$ cat src/rtl/son3_accum_pkg.sv
// Shared defaults and width helpers for the SON3 output accumulator.
package son3_accum_pkg;

    localparam int DIN_W_DEF = 16;
    localparam int CFG_W_DEF = 4;

    // Sum width: a window of up to 2**cfg_w samples of din_w bits cannot overflow.
    function automatic int out_w(input int din_w, input int cfg_w);
        return din_w + cfg_w;
    endfunction

    // Level counter width: must be able to represent "depth" itself.
    function automatic int level_w(input int depth);
        return $clog2(depth) + 1;
    endfunction

endpackage

$ cat src/rtl/son3_accum_fifo.sv
// Synchronous fall-through FIFO: the head entry is visible on head while not empty.
// The caller only asserts push when there is room (or a pop happens in the same cycle).
module son3_accum_fifo
    import son3_accum_pkg::*;
#(
    parameter  int W     = 20,
    parameter  int DEPTH = 4,
    localparam int AW    = $clog2(DEPTH),
    localparam int LW    = level_w(DEPTH)
) (
    input  logic          clk,
    input  logic          rst,
    input  logic          push,
    input  logic [W-1:0]  push_data,
    input  logic          pop,
    output logic [W-1:0]  head,
    output logic          full,
    output logic          empty,
    output logic [LW-1:0] level
);

    logic [W-1:0] mem [DEPTH];
    logic [AW:0]  wr_ptr;
    logic [AW:0]  rd_ptr;
    logic         do_pop;

    assign do_pop = pop && !empty;
    assign empty  = (wr_ptr == rd_ptr);
    assign full   = (wr_ptr[AW] != rd_ptr[AW]) && (wr_ptr[AW-1:0] == rd_ptr[AW-1:0]);
    assign level  = LW'(wr_ptr - rd_ptr);
    assign head   = empty ? '0 : mem[rd_ptr[AW-1:0]];

    // Pointer update; the extra MSB distinguishes full from empty.
    always_ff @(posedge clk) begin
        // NOTE: sequential state uses non-blocking assignments so every register samples pre-edge values.
        if (rst) begin
            wr_ptr <= '0;
            rd_ptr <= '0;
        end else begin
            if (push)   wr_ptr <= wr_ptr + 1'b1;
            if (do_pop) rd_ptr <= rd_ptr + 1'b1;
        end
    end

    // Storage write; when full with a simultaneous pop, the slot being vacated is reused.
    always_ff @(posedge clk) begin
        // NOTE: storage is not reset; empty masks stale contents, so no reset fan-out into the array is needed.
        if (push) mem[wr_ptr[AW-1:0]] <= push_data;
    end

endmodule

$ cat src/rtl/son3_dout_accum.sv
// SON3 downstream accumulator: sums windows of cfg_of_accum+1 samples into an output FIFO.
// Optional build macro SON3_ACCUM_DROP_CNT_EN adds a saturating drop_cnt output.
module son3_dout_accum
    import son3_accum_pkg::*;
#(
    parameter  int DIN_W      = DIN_W_DEF,
    parameter  int CFG_W      = CFG_W_DEF,
    parameter  int FIFO_DEPTH = 4,
    localparam int OUT_W      = out_w(DIN_W, CFG_W),
    localparam int LW         = level_w(FIFO_DEPTH)
) (
    input  logic             clk,
    input  logic             rst,
    input  logic [CFG_W-1:0] cfg_of_accum,
    input  logic             clr,
    input  logic             din_valid,
    input  logic [DIN_W-1:0] dout_of_son3,
    output logic             dout_valid,
    input  logic             dout_ready,
    output logic [OUT_W-1:0] dout_of_accum,
    output logic [LW-1:0]    fifo_level,
    output logic             ovf
`ifdef SON3_ACCUM_DROP_CNT_EN
    ,
    output logic [15:0]      drop_cnt
`endif
);

    logic [OUT_W-1:0] acc;
    logic [CFG_W-1:0] cnt;
    logic [CFG_W-1:0] n_q;
    logic [OUT_W-1:0] din_ext;
    logic [OUT_W-1:0] push_sum;
    logic             push_req;
    logic             accept;
    logic             drop;
    logic             pop;
    logic             full;
    logic             empty;

    assign din_ext    = OUT_W'(dout_of_son3);
    assign dout_valid = !empty;
    assign pop        = dout_valid && dout_ready;
    assign accept     = push_req && (!full || pop);
    assign drop       = push_req && !accept;

    // Detect a completed window and form the sum to be pushed.
    always_comb begin
        // NOTE: defaults first so every path assigns every output and no latch is inferred.
        push_req = 1'b0;
        push_sum = acc + din_ext;
        if (!clr && din_valid) begin
            if (cnt == '0) begin
                if (cfg_of_accum == '0) begin
                    push_req = 1'b1;
                    push_sum = din_ext;
                end
            end else if (cnt == n_q) begin
                push_req = 1'b1;
            end
        end
    end

    // Window control: accumulate, count samples, latch window length at window start.
    always_ff @(posedge clk) begin
        if (rst) begin
            acc <= '0;
            cnt <= '0;
            n_q <= '0;
            ovf <= 1'b0;
        end else begin
            if (clr) begin
                acc <= '0;
                cnt <= '0;
            end else if (din_valid) begin
                if (cnt == '0) begin
                    acc <= din_ext;
                    n_q <= cfg_of_accum;
                    cnt <= (cfg_of_accum == '0) ? '0 : CFG_W'(1);
                end else if (cnt == n_q) begin
                    cnt <= '0;
                end else begin
                    acc <= acc + din_ext;
                    cnt <= cnt + CFG_W'(1);
                end
            end
            if (drop) ovf <= 1'b1;
        end
    end

`ifdef SON3_ACCUM_DROP_CNT_EN
    // Saturating count of window sums lost to a full FIFO.
    always_ff @(posedge clk) begin
        if (rst)                               drop_cnt <= '0;
        else if (drop && drop_cnt != 16'hFFFF) drop_cnt <= drop_cnt + 16'd1;
    end
`endif

    son3_accum_fifo #(
        .W     (OUT_W),
        .DEPTH (FIFO_DEPTH)
    ) u_fifo (
        .clk       (clk),
        .rst       (rst),
        .push      (accept),
        .push_data (push_sum),
        .pop       (pop),
        .head      (dout_of_accum),
        .full      (full),
        .empty     (empty),
        .level     (fifo_level)
    );

endmodule

$ cat config.mk
export PLATFORM = asap7
export DESIGN_NAME = son3_dout_accum
export DESIGN_NICKNAME = d
export VERILOG_FILES = /design/src/rtl/son3_accum_pkg.sv /design/src/rtl/son3_accum_fifo.sv /design/src/rtl/son3_dout_accum.sv
export SDC_FILE = /design/constraint.sdc
export NUM_CORES = 1
export LEC_CHECK = 0
export BUFFER_PORTS_ARGS = -buffer_cell BUFx2_ASAP7_75t_R
export CELL_PAD_IN_SITES_DETAIL_PLACEMENT = 1
export CELL_PAD_IN_SITES_GLOBAL_PLACEMENT = 2
export CORE_MARGIN = 1.2
export CORE_UTILIZATION = 37
export CORNER = TC
export DETAILED_ROUTE_END_ITERATION = 10
export PLACE_DENSITY_LB_ADDON = 0.15
export SETUP_SLACK_MARGIN = 2.0
export SKIP_CTS_REPAIR_TIMING = 1
export SLEW_MARGIN = 10
export SYNTH_ARGS = -nofsm -noshare
export SYNTH_HDL_FRONTEND = slang
export SYNTH_SLANG_ARGS = --single-unit
$ cat constraint.sdc
# times in ps, capacitances in fF
create_clock -name clk -period 410 [get_ports clk]
set_input_delay 20.5 -clock clk [delete_from_list [all_inputs] [get_ports clk]]
set_output_delay 20.5 -clock clk [all_outputs]
set_load 5 [all_outputs]
==> results.json <==
{
  "status": "finished, final reports clean",
  "crit_arrival_ps": 454,
  "drt_iter0_drc": 181,
  "clock_skew_ps": 6.12,
  "tightest_slew_ps": 168,
  "cap_violations": 0,
  "area_growth_pct": 11.7,
  "rows": 64,
  "power_leakage_nw": 123,
  "holdWs_ps": 5.15,
  "routabilityCongestion": 0.556,
  "gr-total-overflow": 0,
  "cts_sinks": 117,
  "floorplan.initialDensity": 0.374,
  "clk_pin_slew_ps": 15,
  "hp-class": "in -> reg",
  "synth.area.top_cells": "DFFHQNx1, NAND2x1, OA21x2",
  "cts_made_buffers": 17,
  "slew_headroom": 0.475,
  "max_freq_mhz": 2580,
  "drv_slew": 0,
  "dp_cells": 1065,
  "worstRegToRegCells": 11,
  "worst-setup-path-type": "reg -> reg",
  "slowest_delay_ps": 55,
  "seq_area_frac_synth": 0.303,
  "synth-main-ff-cell": "DFFHQNx1",
  "diodes": 0,
  "seq_power_share": 0.388,
  "vdd_ir_drop_max_mv": 2.48,
  "synth-async-reset-ratio": 0,
  "path_delay_family": "compound AO/OA/AOI/OAI gates",
  "worst-path-stages": 11,
  "htree_levels": 4,
  "fin_nets": 1017,
  "synth_nets": 949,
  "globalRouteTotalUtil": 0.0824,
  "worst-path-buf-inv": 2,
  "core_area_um2": 300,
  "syn-cell-area_um2": 112,
  "intPower_uw": 767,
  "die_y_um": 19.8,
  "vias": 8125,
  "grt_max_degree": 81,
  "fin_cells": 1130,
  "portBuffers": 49,
  "io_pins": 50,
  "drive_gt1_frac": 0.438,
  "avgViaCountPerCell": 7.19,
  "yosysUniqueCellTypes": 43,
  "grt_pass1_vias": 7460,
  "die_x_um": 19.8,
  "combPwrFrac": 0.229,
  "synth_top_area_share": 0.303,
  "setup_tns_ps": 0,
  "swShare": 0.282,
  "drt-wirelength-per-cell_um": 2.36,
  "fillCellCount": 1914,
  "rsz0062_at_grt": "no",
  "clock_power_share": 0.383,
  "synth_area_per_cell_um2": 0.122,
  "cts-root-buf": "BUFx4",
  "ff_latch_area_um2": 34.1,
  "power_density_nw_per_um2": 8510,
  "start_kind": "register",
  "synthCells": 922,
  "clkLatencyLatePin_ps": 84,
  "cts_tree": "built",
  "dieArea_um2": 393,
  "finalWirelength_um": 2670,
  "ys_ff_latch": 117,
  "drcViolationCount": 0,
  "yosysWarningCount": 1,
  "hold_depth": 5,
  "dp_hpwl_um": 1900,
  "yosys.area.top_type": "DFFHQNx1",
  "synthTopCellsByCount": "DFFHQNx1, NAND2x1, INVx1, OA21x2, OA211x2",
  "end_kind": "register",
  "grt_pass1_wl_um": 4020,
  "multiInputGateArea_um2": 69.3,
  "crit_chain": "INVx1, AND2x2, FAx1, INVx1, MAJx2, AO21x1, AOI21x1, OAI21x1, AND4x1, OR4x2, AOI21x1",
  "setup_viol": 0,
  "clock_path_buffers": 2,
  "dr.pass1.iters": 4,
  "min_period_ps": 387,
  "crit_path_top_delay_cell": "OR4x2",
  "ant_nets": 0,
  "critPathMaxFanout": 7,
  "hold_viol_final": 0,
  "period_share": 0.945,
  "switching_power_uw": 301,
  "critPathRequiredTime_ps": 477
}
[sequential cells by signal, indices dropped and copies added, names as in the netlist, named ones only]
| name | count |
|---|---|
| acc | 20 |
| cnt | 4 |
| n_q | 4 |
| ovf | 1 |
| u_fifo.mem | 80 |
| u_fifo.rd_ptr | 3 |
| u_fifo.wr_ptr | 3 |
[metal layers]
layer | share of wire | track usage | vias up | routed length, um
M4 | 0.042 | 0.0153 | 49 | 112
M5 | 0.018 | 0.0175 | 0 | 47
M2 | 0.44 | 0.194 | 4560 | 1190
M1 | - | - | 3287 | -
M7 | 0 | 0 | - | 0
M6 | 0 | 0 | 0 | 0
M3 | 0.50 | 0.171 | 229 | 1330
[worst paths after layout]
kind	endpoint	start	slack [ps]
min	u_fifo.rd_ptr[0]	dout_ready	5
max	u_fifo.mem[1][14]	acc[0]	23
max reg2reg	u_fifo.mem[1][14]	acc[0]	23
min reg2reg	u_fifo.mem[2][13]	u_fifo.mem[2][13]	65
[power groups by stage]
stage	clock network, mW	logic, mW	registers [mW]
global placement	0	0.240	0.425
detailed placement	0	0.240	0.425
global route	0.426	0.258	0.415
finish	0.409	0.245	0.414
floorplan	0	0.208	0.423
CTS	0.414	0.241	0.415
[cells in the final DEF (no fill, tap or decap), drive strengths merged, types with 10 or more instances in the layout]
| master | instances |
|---|---|
| OAI21 | 10 |
| AND3 | 39 |
| AO21 | 53 |
| AND4 | 12 |
| INV | 102 |
| OA21 | 79 |
| NAND2 | 119 |
| OR2 | 22 |
| OR4 | 11 |
| DFFHQN | 117 |
| OA211 | 68 |
| AND2 | 58 |
| AOI21 | 21 |
| NOR2 | 29 |
| AO32 | 13 |
| BUF | 129 |
| OR3 | 25 |
| XNOR2 | 41 |
[worst register-to-register path: stages, from the launching register on]
cell	delay, ps
DFFHQNx1	55
INVx1	18
AND2x2	27
FAx1	27
INVx1	20
MAJx2	36
AO21x1	32
AOI21x1	35
OAI21x1	28
AND4x1	25
OR4x2	55
AOI21x1	16
[area by class of cell]
type,count,area share
inverters,92,0.0320
clock inverters,11,0.00998
multi-input cells,653,0.552
well taps,128,0.0297
clock buffers,20,0.0354
flip-flops and latches,117,0.272
repair buffers,109,0.0692
[cells by family after synthesis]
| family | share of synthesized area |
|---|---|
| adders and majority gates | 0.00830 |
| xor gates and xnor gates | 0.0699 |
| DFF | 0.303 |
| and+or+nand+nor | 0.266 |
| AOI/OAI and AO/OA | 0.271 |
| buffers and inverters | 0.0808 |
[per-stage QoR]
step	setup WS, ps	utilization	instance area, um2	power [mW]
2_1_floorplan	6.23	-	112	0.631
3_3_place_gp	18.0	0.391	117	0.665
3_5_place_dp	13.7	0.391	117	0.665
4_1_cts	12.3	0.410	123	1.07
5_1_grt	6.10	0.418	126	1.10
6_report	22.6	0.418	126	1.07
Note: power is estimated with default switching activity, not from simulation.
